[src/rtl/tlb_pkg.sv]
// Shared TLB types: operation codes, the 86-bit entry layout and the CP0 <-> entry
// conversion helpers used by the maintenance sequencer.
package tlb_pkg;

    localparam int TLB_ENTRIES = 16;
    localparam int TLB_WIDTH   = $clog2(TLB_ENTRIES);

    typedef enum logic [1:0] {
        OP_TLBR  = 2'd0,
        OP_TLBWI = 2'd1,
        OP_TLBWR = 2'd2,
        OP_TLBP  = 2'd3
    } tlb_op_e;

    typedef struct packed {
        logic [19:0] pfn;
        logic [2:0]  c;
        logic        d;
        logic        v;
    } tlb_lo_t;

    typedef struct packed {
        logic [7:0]  asid;
        logic [5:0]  zero_hi;
        logic        g;
        logic [18:0] vpn2;
        tlb_lo_t     lo0;
        tlb_lo_t     lo1;
        logic [1:0]  zero_lo;
    } tlb_entry_t;

    localparam int ENTRY_WIDTH = 86;
    localparam int ASID_LSB    = 78;
    localparam int G_BIT       = 71;
    localparam int VPN2_LSB    = 52;
    localparam int LO0_LSB     = 27;
    localparam int LO1_LSB     = 2;

    // lo_field is EntryLo[25:1], which already matches {PFN, C, D, V}
    function automatic tlb_entry_t pack_entry(input logic [7:0]  asid,
                                              input logic [18:0] vpn2,
                                              input logic [24:0] lo0_field,
                                              input logic [24:0] lo1_field,
                                              input logic        g);
        tlb_entry_t e;
        e.asid    = asid;
        e.zero_hi = '0;
        e.g       = g;
        e.vpn2    = vpn2;
        e.lo0     = tlb_lo_t'(lo0_field);
        e.lo1     = tlb_lo_t'(lo1_field);
        e.zero_lo = '0;
        return e;
    endfunction

    function automatic logic [31:0] unpack_hi(input logic [18:0] vpn2, input logic [7:0] asid);
        return {vpn2, 5'b0, asid};
    endfunction

    function automatic logic [31:0] unpack_lo(input tlb_lo_t lo, input logic g);
        return {6'b0, lo, g};
    endfunction

endpackage

[src/rtl/tlb_random.sv]
// Random register: free-running down-counter over the replaceable TLB slots.
// TLB_CTRL_WIRED_EN bounds the range from below by Wired; otherwise all entries cycle.
module tlb_random
    import tlb_pkg::*;
#(
    parameter int TLB_ENTRIES = tlb_pkg::TLB_ENTRIES,
    parameter int TLB_WIDTH   = $clog2(TLB_ENTRIES)
) (
    input  logic                 clk,
    input  logic                 rst,
    input  logic [TLB_WIDTH-1:0] wired,
    input  logic                 wired_we,
    output logic [TLB_WIDTH-1:0] random
);

    localparam logic [TLB_WIDTH-1:0] TOP = TLB_WIDTH'(TLB_ENTRIES - 1);

    logic [TLB_WIDTH-1:0] random_reg;

`ifdef TLB_CTRL_WIRED_EN
    // Wired at or above the top slot pins Random to the top slot
    always_ff @(posedge clk) begin
        if (rst) begin
            random_reg <= TOP;
        end else if (wired_we || (random_reg <= wired) || (random_reg == '0)) begin
            random_reg <= TOP;
        end else begin
            random_reg <= random_reg - 1'b1;
        end
    end
`else
    logic unused_wired;
    assign unused_wired = ^{wired, wired_we};

    always_ff @(posedge clk) begin
        if (rst) begin
            random_reg <= TOP;
        end else if (random_reg == '0) begin
            random_reg <= TOP;
        end else begin
            random_reg <= random_reg - 1'b1;
        end
    end
`endif

    assign random = random_reg;

endmodule

[src/rtl/tlb_ctrl.sv]
// CP0-side sequencer for TLBR/TLBWI/TLBWR/TLBP: IDLE -> EXEC -> WB.
// Optional TLB_CTRL_WIRED_EN restricts Random to the non-wired entries.
module tlb_ctrl
    import tlb_pkg::*;
#(
    parameter int TLB_ENTRIES = tlb_pkg::TLB_ENTRIES,
    parameter int TLB_WIDTH   = $clog2(TLB_ENTRIES)
) (
    input  logic                 clk,
    input  logic                 rst,
    input  logic                 op_valid,
    input  logic [1:0]           op,
    output logic                 op_ready,
    output logic                 op_done,
    input  logic [31:0]          entryhi_i,
    input  logic [31:0]          entrylo0_i,
    input  logic [31:0]          entrylo1_i,
    input  logic [31:0]          index_i,
    input  logic [31:0]          wired_i,
    input  logic                 wired_we,
    output logic [85:0]          tlb_config,
    output logic [TLB_WIDTH-1:0] tlb_config_index,
    output logic                 tlb_we,
    output logic                 tlb_p,
    input  logic [31:0]          tlb_p_res_i,
    output logic [TLB_WIDTH-1:0] tlb_rd_index,
    input  logic [85:0]          tlb_rd_entry,
    output logic                 index_we,
    output logic                 entryhi_we,
    output logic                 entrylo_we,
    output logic [31:0]          index_o,
    output logic [31:0]          entryhi_o,
    output logic [31:0]          entrylo0_o,
    output logic [31:0]          entrylo1_o,
    output logic [31:0]          random_o
);

    typedef enum logic [1:0] {S_IDLE, S_EXEC, S_WB} state_e;

    state_e               state_reg;
    tlb_op_e              op_reg;
    tlb_entry_t           cfg_reg;
    logic [TLB_WIDTH-1:0] idx_reg;
    logic                 we_reg;
    logic                 p_reg;
    logic                 ready_reg;
    logic                 done_reg;
    logic                 index_we_reg;
    logic                 entryhi_we_reg;
    logic                 entrylo_we_reg;
    logic [31:0]          index_o_reg;
    logic [31:0]          entryhi_o_reg;
    logic [31:0]          entrylo0_o_reg;
    logic [31:0]          entrylo1_o_reg;
    logic [TLB_WIDTH-1:0] random_val;

    tlb_entry_t           rd_entry;
    logic                 probe_miss;
    logic [TLB_WIDTH-1:0] probe_idx;

    tlb_random #(
        .TLB_ENTRIES(TLB_ENTRIES),
        .TLB_WIDTH  (TLB_WIDTH)
    ) u_random (
        .clk     (clk),
        .rst     (rst),
        .wired   (wired_i[TLB_WIDTH-1:0]),
        .wired_we(wired_we),
        .random  (random_val)
    );

    assign rd_entry   = tlb_entry_t'(tlb_rd_entry);
    assign probe_miss = tlb_p_res_i[31];
    assign probe_idx  = probe_miss ? '0 : tlb_p_res_i[TLB_WIDTH-1:0];

    logic unused_bits;
    assign unused_bits = ^{entryhi_i[12:8], entrylo0_i[31:26], entrylo1_i[31:26],
                           index_i[31:TLB_WIDTH], wired_i[31:TLB_WIDTH],
                           tlb_p_res_i[30:TLB_WIDTH], rd_entry.zero_hi, rd_entry.zero_lo};

    always_ff @(posedge clk) begin
        if (rst) begin
            state_reg      <= S_IDLE;
            op_reg         <= OP_TLBR;
            cfg_reg        <= '0;
            idx_reg        <= '0;
            we_reg         <= 1'b0;
            p_reg          <= 1'b0;
            ready_reg      <= 1'b1;
            done_reg       <= 1'b0;
            index_we_reg   <= 1'b0;
            entryhi_we_reg <= 1'b0;
            entrylo_we_reg <= 1'b0;
            index_o_reg    <= '0;
            entryhi_o_reg  <= '0;
            entrylo0_o_reg <= '0;
            entrylo1_o_reg <= '0;
        end else begin
            case (state_reg)
                S_IDLE: begin
                    if (op_valid) begin
                        state_reg <= S_EXEC;
                        ready_reg <= 1'b0;
                        op_reg    <= tlb_op_e'(op);
                        cfg_reg   <= pack_entry(entryhi_i[7:0], entryhi_i[31:13],
                                                entrylo0_i[25:1], entrylo1_i[25:1],
                                                entrylo0_i[0] & entrylo1_i[0]);
                        // Random is captured here so a same-cycle Wired write cannot move the target
                        idx_reg   <= (tlb_op_e'(op) == OP_TLBWR) ? random_val : index_i[TLB_WIDTH-1:0];
                        we_reg    <= (tlb_op_e'(op) == OP_TLBWI) || (tlb_op_e'(op) == OP_TLBWR);
                        p_reg     <= (tlb_op_e'(op) == OP_TLBP);
                    end
                end
                S_EXEC: begin
                    state_reg <= S_WB;
                    we_reg    <= 1'b0;
                    p_reg     <= 1'b0;
                    done_reg  <= 1'b1;
                    case (op_reg)
                        OP_TLBP: begin
                            index_we_reg <= 1'b1;
                            index_o_reg  <= {probe_miss, 31'(probe_idx)};
                        end
                        OP_TLBR: begin
                            entryhi_we_reg <= 1'b1;
                            entrylo_we_reg <= 1'b1;
                            entryhi_o_reg  <= unpack_hi(rd_entry.vpn2, rd_entry.asid);
                            entrylo0_o_reg <= unpack_lo(rd_entry.lo0, rd_entry.g);
                            entrylo1_o_reg <= unpack_lo(rd_entry.lo1, rd_entry.g);
                        end
                        default: ;
                    endcase
                end
                S_WB: begin
                    state_reg      <= S_IDLE;
                    ready_reg      <= 1'b1;
                    done_reg       <= 1'b0;
                    index_we_reg   <= 1'b0;
                    entryhi_we_reg <= 1'b0;
                    entrylo_we_reg <= 1'b0;
                end
                default: state_reg <= S_IDLE;
            endcase
        end
    end

    // Gating with rst keeps a write from landing if reset arrives during EXEC
    assign tlb_we           = we_reg & ~rst;
    assign tlb_p            = p_reg;
    assign tlb_config       = cfg_reg;
    assign tlb_config_index = idx_reg;
    assign tlb_rd_index     = idx_reg;
    assign op_ready         = ready_reg;
    assign op_done          = done_reg;
    assign index_we         = index_we_reg;
    assign entryhi_we       = entryhi_we_reg;
    assign entrylo_we       = entrylo_we_reg;
    assign index_o          = index_o_reg;
    assign entryhi_o        = entryhi_o_reg;
    assign entrylo0_o       = entrylo0_o_reg;
    assign entrylo1_o       = entrylo1_o_reg;
    assign random_o         = 32'(random_val);

endmodule

[config.mk]
export PLATFORM = ihp-sg13g2
export DESIGN_NAME = tlb_ctrl
export DESIGN_NICKNAME = d
export VERILOG_FILES = /design/src/rtl/tlb_pkg.sv /design/src/rtl/tlb_random.sv /design/src/rtl/tlb_ctrl.sv
export SDC_FILE = /design/constraint.sdc
export NUM_CORES = 1
export LEC_CHECK = 0
export ABC_AREA = 1
export BUFFER_PORTS_ARGS = -buffer_cell sg13g2_buf_2
export CAP_MARGIN = 10
export CORE_ASPECT_RATIO = 1.25
export CORE_MARGIN = 20
export CORE_UTILIZATION = 51
export CTS_BUF_LIST = sg13g2_buf_8
export DETAILED_ROUTE_END_ITERATION = 6
export PLACE_DENSITY = 0.95
export SETUP_SLACK_MARGIN = 0.2
export SLEW_MARGIN = 5
export SYNTH_ARGS = -nofsm -noshare
export SYNTH_HDL_FRONTEND = slang
export SYNTH_SLANG_ARGS = --single-unit
[constraint.sdc]
create_clock -name clk -period 2.2 [get_ports clk]
set_input_delay 0.11 -clock clk [delete_from_list [all_inputs] [get_ports clk]]
set_output_delay 0.11 -clock clk [all_outputs]
set_load 0.01 [all_outputs]
==> flow_summary_export.csv, run 1 <==
group,metric,value,unit
global_route,grt_pass1_wl,70500,um
global_route,antenna_found_initial,0,
route,dr.pass1.iters,4,
route,vias_per_cell,5.15,
pwr,power.density,368,nW/um^2
clocking,cts_max_level,5,
clocking,cts_made_buffers,49,
global_route,grt_pass1_vias,8977,
route,wl_metal2,25100,um
timing,skew,9.91,ps
route,wl_metal3,20300,um
critical_path,slowest_delay,210,ps
finish,final_util,0.741,
floorplanning,die_h,238,um
finish,nNetsFinal,2028,
floorplanning,n_tap_cell,0,
floorplanning,rows,51,
logic_synthesis,synth_ff_type,"dfrbpq_1",
timing,period_minus_slack,1460,ps
critical_path,path_cells,"nor2_2, buf_1, buf_1, buf_1, buf_1, nand3_1, nand2_1, nor2_1",
timing,fmax,686,MHz
hold_path,holdCritPathClass,"input port to register",
logic_synthesis,synth_comb_area_leader,"simple AND/OR/NAND/NOR gates",
logic_synthesis,synth_area_leader_cell,"dfrbpq_1",
clocking,ctsHoldBuffers,75,
logic_synthesis,yosys_register_bits,179,
finish,diodes,0,
clocking,root_buffer,"buf_8",
finish,largest_register_ffs,78,
critical_path,worstPathArrival,1640,ps
clocking,cts_num_sinks,179,
route,vias,9045,
finish,drive_above_1_share,0.246,
finish,syn_to_final_growth,40.7,%
logic_synthesis,synth.distinct_cells,22,
clocking,cts_tree,"done",
route,wire_per_inst,27.6,um
logic_synthesis,synth.area.top_cells,"dfrbpq_1 55%, nand2_1 12%, nor2_1 6.9%, nand3_1 4.9%, buf_1 4.8%",
global_route,grt_usage,0.132,
route,drc,0,
critical_path,cp-end-kind,"register",
outcome,violations,"max-fanout violations",
run,drv_cap,0,
timing,period_share,0.662,
floorplanning,die_w,199,um
timing,slew_viol_final,0,
clocking,clk_latency,310,ps
logic_synthesis,synth.most_common_cell,"nand2_1",
critical_path,slowest_stage,"buf_1",
logic_synthesis,synth_top_area_frac,0.546,
logic_synthesis,syn_area,16100,um^2
clocking,path_clk_slew,30,ps
route,final_antenna_net_count,0,
timing,rsz0062_at_grt,"no",
critical_path,cp-start-kind,"register",
route,wl,48500,um
timing,hold_viol,0,
logic_synthesis,ys_top_cells_by_count,"275 x nand2_1, 179 x dfrbpq_1, 152 x nor2_1",
placement,place_hpwl,34300,um
floorplanning,ios,545,
critical_path,crit_fanout,8,
placement,pre_cts_ws,763,ps
route,wl_metal4,3010,um
critical_path,crit_required,2390,ps
finish,n_fill_cell,1203,
critical_path,cp_common_cell,"buf_1",
logic_synthesis,postSynthCellCount,1070,
pwr,power.leakage,687,nW
timing,tightest_slew,381,ps
floorplanning,dieArea,47400,um^2
logic_synthesis,yosys_warnings,1,
placement,io_buffers,351,
timing,tns,0,ps
timing,fin_ws,743,ps
placement,place_congestion,0.632,
logic_synthesis,yosys.area_share.xor_xnor,0.000903,
timing,relSlewSlack,0.848,
timing,setup_violations,0,
critical_path,worst-setup-path-type,"register to register",
logic_synthesis,synth_mux_area_frac,0,
pwr,peakVddDrop,5.07,mV
timing,drv_fanout,1,
logic_synthesis,avgSynthCellArea,15.0,um^2
floorplanning,coreArea,30500,um^2
clocking,postCtsSetupRepairBufs,0,
clocking,cts.path.max_buffers,3,
global_route,grt_max_degree,17,
logic_synthesis,synth_compound_area_frac,0.0474,
outcome,status,"finished with violations",
clocking,ctsResizeCount,0,
floorplanning,start_util,0.526,
logic_synthesis,synth-simple-area-share,0.273,
global_route,overflow,0,
route,drtIter0Drc,707,
logic_synthesis,yosysSeqAreaShare,0.546,
==> metal layers <==
metal / vias to the layer above / GRT usage / share of wire
Metal1: 4447 / - / -
Metal2: 4132 / 0.342 / 0.52
Metal3: 454 / 0.194 / 0.42
Metal4: 12 / 0.00987 / 0.062
Metal5: - / 0 / 0.0021
==> critical path: cells and delay by family, from the launching register on <==
family | cells | cell delay (ps)
buffers and inverters | 4 | 740
flip-flops | 1 | 190
AND/OR/NAND/NOR | 4 | 400
==> logic make-up after synthesis <==
group,count (synthesis)
and+or+nand+nor,563
buffers and inverters,241
DFF,179
AOI/OAI and AO/OA,84
other,2
xor gates and xnor gates,1
==> final timing paths <==
path,startpoint,end,slack [ps],cells after the start
hold / removal,rst,state_reg[1]$_SDFFE_PP0P_,20,2
hold reg to reg,op_done$_SDFFE_PP0P_,op_done$_SDFFE_PP0P_,290,2
setup reg to reg,op_reg[1]$_SDFFE_PP0P_,entrylo1_o[18]$_SDFFE_PP0P_,740,8
setup / recovery,op_reg[1]$_SDFFE_PP0P_,entrylo1_o[18]$_SDFFE_PP0P_,740,8
==> report_power, final <==
group | switching (mW) | internal (mW)
clock network | 0.992 | 1.65
logic | 0.543 | 0.396
registers | 0.0804 | 4.65
total | 1.62 | 6.70
==> through the flow <==
| stage | instance area [um^2] | instances | hold slack (ps) | power [mW] |
|---|---|---|---|---|
| 4_1_cts | 22600 | 1755 | 9.04 | 8.23 |
| 6_report | 22600 | 1755 | 23.4 | 8.31 |
| 3_3_place_gp | 20200 | 1618 | 277 | 5.52 |
| 2_1_floorplan | 17900 | 1327 | 220 | 5.26 |
| 5_1_grt | 22600 | 1755 | 6.23 | 8.57 |
| 3_5_place_dp | 20200 | 1618 | 287 | 5.56 |
==> layout make-up <==
| cell class | instances | area (um^2) | area share |
|---|---|---|---|
| Clock buffer | 49 | 1160 | 0.0511 |
| Clock inverter | 13 | 70.8 | 0.00313 |
| Inverter | 88 | 483 | 0.0213 |
| Multi-Input combinational cell | 648 | 5170 | 0.228 |
| Sequential cell | 179 | 8770 | 0.388 |
| Tie cell | 259 | 1880 | 0.0831 |
| Timing Repair Buffer | 519 | 5090 | 0.225 |
==> cell usage in the layout, fill, tap and decap left out, types with 21 or more instances in the layout <==
cell type	netlist	final
buf_8	22	49
a21oi_1	81	81
buf_2	13	354
tielo	1	80
inv_1	86	99
dlygate4sd3_1	0	75
nand2_1	275	275
dfrbpq_1	179	179
tiehi	1	179
nand3_1	86	86
nor2_1	152	152
nor2_2	21	21
buf_1	107	90
No activity file was read; power rests on OpenSTA's default activity.
==> inputs of run 2 (changes only) <==
--- a/config.mk
+++ b/config.mk
@@ -10,10 +10,10 @@
 export CAP_MARGIN = 10
 export CORE_ASPECT_RATIO = 1.25
 export CORE_MARGIN = 20
-export CORE_UTILIZATION = 51
+export CORE_UTILIZATION = 43
 export CTS_BUF_LIST = sg13g2_buf_8
 export DETAILED_ROUTE_END_ITERATION = 6
-export PLACE_DENSITY = 0.95
+export PLACE_DENSITY = 0.89
 export SETUP_SLACK_MARGIN = 0.2
 export SLEW_MARGIN = 5
 export SYNTH_ARGS = -nofsm -noshare
==> constraint.sdc (replaced) <==
create_clock -name clk -period 1.25 [get_ports clk]
set_input_delay 0.0625 -clock clk [delete_from_list [all_inputs] [get_ports clk]]
set_output_delay 0.0625 -clock clk [all_outputs]
set_load 0.01 [all_outputs]
==> run 2 against run 1 <==
Net effect: the flow still finishes with violations (max-fanout violations); clock-buffer cell count stayed put; global-route usage fell by 1.7 points; utilization down 9.5 points; sequential share of layout area down 1.5 points; critical endpoint is now entrylo0_o[23]$_SDFFE_PP0P_; largest cell class unchanged.
==> flow_summary_export.csv, run 2 (synthesized netlist as in run 1, its figures left out) <==
group,metric,value,unit
clocking,cts_num_sinks,179,
floorplanning,dieArea,54500,um^2
timing,rsz0062_at_grt,"yes",
timing,setup_violations,0,
timing,period_minus_slack,1040,ps
floorplanning,coreArea,36500,um^2
placement,place_congestion,0.627,
critical_path,worst-setup-path-type,"register to register",
finish,nNetsFinal,2062,
route,wl,49400,um
placement,io_buffers,351,
critical_path,crit_fanout,8,
route,wl_metal2,25500,um
timing,relSlewSlack,0.887,
timing,hold_viol,0,
global_route,antenna_found_initial,0,
critical_path,r2r-start,"state_reg[0]$_SDFFE_PP0P_",
pwr,pwr-share-comb,0.124,
route,wl_metal4,3190,um
critical_path,reg2reg_to,"entrylo0_o[23]$_SDFFE_PP0P_",
clocking,path_clk_slew,30,ps
hold_path,whs_path_depth,5,
route,vias_per_cell,5.09,
pwr,pwr-share-seq,0.562,
finish,diodes,0,
route,final_antenna_net_count,0,
route,drc,0,
route,drtIter0Drc,524,
pwr,power.density,629,nW/um^2
pwr,power.leakage,1010,nW
global_route,overflow,0,
pwr,clockPowerShare,0.314,
timing,skew,6.56,ps
timing,hold-worst-slack,24.2,ps
critical_path,cp-start-kind,"register",
finish,n_fill_cell,1692,
floorplanning,n_tap_cell,0,
critical_path,worstPathArrival,1220,ps
clocking,cts_max_level,5,
finish,final_common_cell,"buf_2",
global_route,grt_max_degree,17,
outcome,violations,"max-fanout violations",
finish,multi_input_area,5200,um^2
pwr,p_int,11.9,mW
timing,period_share,0.830,
finish,area.sequential,8780,um^2
critical_path,cp-end-kind,"register",
pwr,peakVddDrop,11.8,mV
hold_path,hold-path-endpoint,"entrylo0_o[5]$_SDFFE_PP0P_",
finish,drive_above_1_share,0.285,
timing,fmax,964,MHz
clocking,cts_tree,"done",
floorplanning,die_h,256,um
run,drv_cap,0,
hold_path,holdCritPathClass,"input port to register",
global_route,grt_usage,0.115,
critical_path,worst-r2r-cell-count,8,
floorplanning,rows,56,
critical_path,slowest_delay,220,ps
floorplanning,ios,545,
route,vias,9100,
finish,largest_register_ffs,78,
critical_path,crit_buf_inv,4,
route,dr.pass1.iters,4,
route,wire_per_inst,27.6,um
critical_path,path_cells,"inv_2, nor2_2, buf_8, buf_2, buf_4, nand3_1, nand2_2, nor2_2",
critical_path,crit_family,"buffers and inverters",
floorplanning,die_w,213,um
clocking,cts.path.max_buffers,3,
timing,tns,0,ps
critical_path,slowest_stage,"dfrbpq_2",
placement,place_hpwl,34600,um
global_route,grt_pass1_vias,8987,
clocking,cts_made_buffers,49,
clocking,clk_latency,300,ps
critical_path,r2r_slack,210,ps
timing,tightest_slew,282,ps
hold_path,hp-start,"tlb_rd_entry[31]",
route,wl_metal3,20700,um
pwr,sw_frac_of_total,0.194,
critical_path,crit_required,1430,ps
global_route,grt_pass1_wl,70100,um
critical_path,cp_common_cell,"nor2_2",
timing,drv_fanout,1,
timing,slew_viol_final,0,
floorplanning,start_util,0.440,
clocking,root_buffer,"buf_8",
outcome,status,"finished with violations",
finish,syn_to_final_growth,46.6,%
pwr,switchingPower,2.88,mW
finish,final_cell_mix,"378 x buf_2, 271 x nand2_1, 179 x tiehi",
run 2: changes by cell type in the layout (fill, tap and decap cells not counted):
cell and delta:
nor2_2 +2, dfrbpq_1 -4, buf_4 +19, dlygate4sd3_1 +14, nand2_2 +4, a21oi_2 +3, buf_2 +24, dfrbpq_2 +4
buf_8 +21, nand2_1 -4, nor2_1 -2, a21oi_1 -3, buf_1 -44
run 2: per-stage QoR:
step	util	power (mW)	instances	setup slack (ps)	area, um^2
detailed placement	0.559	9.84	1623	57.0	20400
floorplan	-	9.25	1327	376	17900
CTS	0.634	14.7	1780	151	23100
global route	0.646	15.3	1789	157	23600
finish	0.646	14.8	1789	213	23600
global placement	0.559	9.78	1623	98.0	20400
run 2: area by class of cell:
cell class,instances,area share
Tie cell,259,0.0798
Sequential cell,179,0.373
Multi-Input combinational cell,648,0.221
Clock buffer,49,0.0491
Clock inverter,13,0.00300
Inverter,88,0.0205
Timing Repair Buffer,553,0.254
run 2: metal layers:
metal / global-route usage / vias up / share of wire
Metal4: 0.0103 / 4 / 0.065
Metal2: 0.295 / 4130 / 0.52
Metal1: - / 4522 / -
Metal5: 0 / - / 0.00028
Metal3: 0.171 / 444 / 0.42
run 2: worst max-delay path by stage:
stage | cells after the start | from | to | slack [ps]
3_5_place_dp | 7 | state_reg[0]$_SDFFE_PP0P_ | entrylo1_o[1]$_SDFFE_PP0P_ | 60
2_1_floorplan | 8 | op_reg[1]$_SDFFE_PP0P_ | entryhi_o[22]$_SDFFE_PP0P_ | 380
5_1_grt | 8 | state_reg[0]$_SDFFE_PP0P_ | tlb_config[37]$_SDFFE_PP0P_ | 160
3_3_place_gp | 7 | state_reg[0]$_SDFFE_PP0P_ | entrylo1_o[23]$_SDFFE_PP0P_ | 100
6_report | 8 | state_reg[0]$_SDFFE_PP0P_ | entrylo0_o[23]$_SDFFE_PP0P_ | 210
4_1_cts | 7 | op_reg[0]$_SDFFE_PP0P_ | entrylo0_o[23]$_SDFFE_PP0P_ | 150
run 2: worst register-to-register path, delay by kind of cell, from the launching register on:
kind,cells,stage delay (ps)
buf+inv,4,370
simple gates,4,340
flops,1,220
run 2: timing repair:
item | CTS | global route
gates resized for setup | 11 | 71
pin swaps | 3 | 3
endpoints found under the hold margin | 87 | 2
setup buffers | 8 | 7
hold buffers | 87 | 2
endpoints found under the setup margin | 130 | 125
run 2: power by group through the flow:
stage	Clock (mW)	Sequential [mW]	Combinational [mW]
6_report	4.66	8.33	1.84
3_3_place_gp	0	8.37	1.42
4_1_cts	4.68	8.32	1.66
2_1_floorplan	0	8.42	0.832
5_1_grt	4.96	8.35	2.00
3_5_place_dp	0	8.38	1.46
==> inputs of run 3 (changes only) <==
--- a/config.mk
+++ b/config.mk
@@ -5,12 +5,12 @@
 export SDC_FILE = /design/constraint.sdc
 export NUM_CORES = 1
 export LEC_CHECK = 0
-export ABC_AREA = 1
+export ABC_AREA = 0
 export BUFFER_PORTS_ARGS = -buffer_cell sg13g2_buf_2
 export CAP_MARGIN = 10
 export CORE_ASPECT_RATIO = 1.25
 export CORE_MARGIN = 20
-export CORE_UTILIZATION = 43
+export CORE_UTILIZATION = 42
 export CTS_BUF_LIST = sg13g2_buf_8
 export DETAILED_ROUTE_END_ITERATION = 6
 export PLACE_DENSITY = 0.89
==> constraint.sdc (replaced) <==
create_clock -name clk -period 0.9 [get_ports clk]
set_input_delay 0.045 -clock clk [delete_from_list [all_inputs] [get_ports clk]]
set_output_delay 0.045 -clock clk [all_outputs]
set_load 0.01 [all_outputs]
==> run 3 against run 2 <==
Net effect: the run ends with max-fanout violations, negative setup slack unresolved; wire length is 21% higher; flip-flop and latch count stayed put; hold slack better by 2.6 ps; clock power is 42% higher.
==> flow_summary_export.csv, run 3 <==
group,metric,value,unit
timing,tightest_slew,241,ps
clocking,cts.path.max_buffers,3,
route,vias_per_cell,5.64,
critical_path,crit_required,1070,ps
global_route,grt_usage,0.129,
critical_path,r2r-start,"state_reg[1]$_SDFFE_PP0P_",
outcome,violations,"max-fanout violations, negative setup slack",
floorplanning,coreArea,35100,um^2
clocking,cts_tree,"done",
timing,fin_ws,-160,ps
logic_synthesis,synth.area.top_cells,"dfrbpq_1 58%, nand2_1 14%, a21oi_1 9.2%, buf_1 5.1%, buf_8 2.8%",
floorplanning,dieArea,52600,um^2
finish,drive_above_1_share,0.530,
logic_synthesis,yosys_warnings,1,
global_route,antenna_found_initial,0,
timing,skew,10.4,ps
route,dr.pass1.iters,5,
clocking,cts_num_sinks,179,
logic_synthesis,postSynthCellCount,871,
finish,stdcell_count,1707,
hold_path,holdCritPathClass,"input port to register",
finish,largest_register_ffs,78,
floorplanning,rows,55,
timing,drv_fanout,1,
clocking,cts_max_level,5,
timing,hold_viol,0,
global_route,grt_pass1_vias,9119,
logic_synthesis,avgSynthCellArea,17.3,um^2
route,final_antenna_net_count,0,
pwr,clockPowerShare,0.308,
outcome,status,"finished with violations",
critical_path,worst-setup-path-type,"register to register",
finish,final_cell_mix,"366 x buf_2, 211 x nand2_2, 179 x tiehi",
logic_synthesis,syn_area,15000,um^2
critical_path,cp-startpoint,"state_reg[1]$_SDFFE_PP0P_",
placement,pre_cts_ws,-119,ps
timing,slew_viol_final,0,
finish,final_common_cell,"buf_2",
critical_path,crit_fanout,6,
run,drv_cap,0,
pwr,peakVddDrop,14.7,mV
timing,rsz0062_at_grt,"yes",
pwr,p_int,17.1,mW
logic_synthesis,synth.distinct_cells,29,
pwr,sw_frac_of_total,0.202,
critical_path,cp-start-kind,"register",
route,wire_per_inst,35.0,um
global_route,grt_pass1_wl,74900,um
logic_synthesis,synth_top_area_frac,0.583,
global_route,grt_max_degree,17,
logic_synthesis,yosysSeqAreaShare,0.583,
clocking,cts_made_buffers,49,
timing,fmax,943,MHz
logic_synthesis,yosys_register_bits,179,
clocking,clk_latency,310,ps
route,vias,9633,
route,drtIter0Drc,1035,
global_route,overflow,0,
pwr,finalPower,21.5,mW
floorplanning,n_tap_cell,0,
pwr,pwr-share-seq,0.536,
hold_path,hp-start,"op[1]",
finish,syn_to_final_growth,80.1,%
logic_synthesis,synth_compound_area_frac,0.108,
pwr,switchingPower,4.34,mW
route,wl,59700,um
clocking,root_buffer,"buf_8",
critical_path,cp-end-kind,"register",
placement,place_hpwl,33300,um
placement,dp.cells,1450,
route,drc,0,
logic_synthesis,synth_comb_area_leader,"simple AND/OR/NAND/NOR gates",
timing,relSlewSlack,0.904,
floorplanning,die_h,252,um
logic_synthesis,synth-simple-area-share,0.192,
pwr,pwr-share-comb,0.156,
pwr,power.density,793,nW/um^2
placement,place_congestion,0.603,
floorplanning,die_w,209,um
critical_path,worstPathArrival,1230,ps
logic_synthesis,synth.most_common_cell,"nand2_1",
logic_synthesis,synth_area_leader_cell,"dfrbpq_1",
placement,io_buffers,351,
pwr,power.leakage,836,nW
timing,setup_violations,148,
finish,final_util,0.771,
logic_synthesis,yosys.area_share.xor_xnor,0.00290,
timing,period_minus_slack,1060,ps
logic_synthesis,synth_ff_type,"dfrbpq_1",
finish,diodes,0,
logic_synthesis,ys_top_cells_by_count,"295 x nand2_1, 179 x dfrbpq_1, 153 x a21oi_1",
timing,period_share,1.18,
finish,nNetsFinal,1980,
floorplanning,start_util,0.428,
floorplanning,ios,545,
logic_synthesis,synth_mux_area_frac,0.00483,
clocking,path_clk_slew,30,ps
[run 3: cell count changes after synthesis, sizes merged, moves of 9 or more]
cell	previous run	this run
nand3	86	3
a21oi	81	167
inv	88	1
nor2b	12	3
nor2	173	13
nand2	279	325
[run 3: worst max-delay path, stage by stage (launching register included)]
cell and delay (ps):
dfrbpq_2 180, nand2b_2 110, or3_2 220, buf_4 120, buf_1 110, nand2_1 70
a21oi_1 110
[run 3: layer usage]
| metal | up-vias | global-route usage | routed length (um) |
|---|---|---|---|
| Metal1 | 4279 | - | - |
| Metal2 | 4717 | 0.364 | 32900 |
| Metal3 | 633 | 0.160 | 20500 |
| Metal4 | 4 | 0.0205 | 6240 |
| Metal5 | - | 0 | 53 |
[run 3: area by class of cell]
class	count	area, um^2
multi-input combinational	543	5920
timing repair buffer	663	9190
sequential	179	8860
fill	1187	8050
clock inverter	13	70.8
tie	259	1880
clock buffer	49	1160
inverter	1	5.44
[run 3: what timing repair did]
action,CTS,global route
setup buffers,8,21
pin swaps,47,123
endpoints found under the setup margin,178,233
hold buffers,166,0
gates resized for setup,130,313
endpoints found under the hold margin,164,0
[run 3: per-stage QoR]
stage	TNS, ps	instance area (um^2)	hold slack (ps)
floorplan	-69.2	17300	144
global placement	-4490	20100	213
detailed placement	-9530	20100	215
CTS	-7450	25000	5.20
global route	-18150	27100	-3.99
finish	-7800	27100	26.8
[run 3: final timing paths]
path,endpoint,slack [ps],depth (start not counted)
min reg2reg,index_o[31]$_SDFFE_PP0P_,290,2
max reg2reg,entryhi_o[28]$_SDFFE_PP0P_,-160,6
min,we_reg$_SDFFE_PP0P_,30,4
max,entryhi_o[28]$_SDFFE_PP0P_,-160,6
[run 3: power groups by stage]
stage	logic (mW)	clock network (mW)	registers (mW)
detailed placement	1.84	0	11.5
CTS	2.55	6.49	11.4
floorplan	1.05	0	11.6
finish	3.35	6.62	11.5
global placement	1.79	0	11.5
global route	3.52	6.98	11.5
[run 3: cell families after synthesis]
family / after synthesis
DFF: 179
other: 2
AOI/OAI and AO/OA: 170
muxes: 4
buffers and inverters: 147
and+or+nand+nor: 366
xor gates and xnor gates: 3
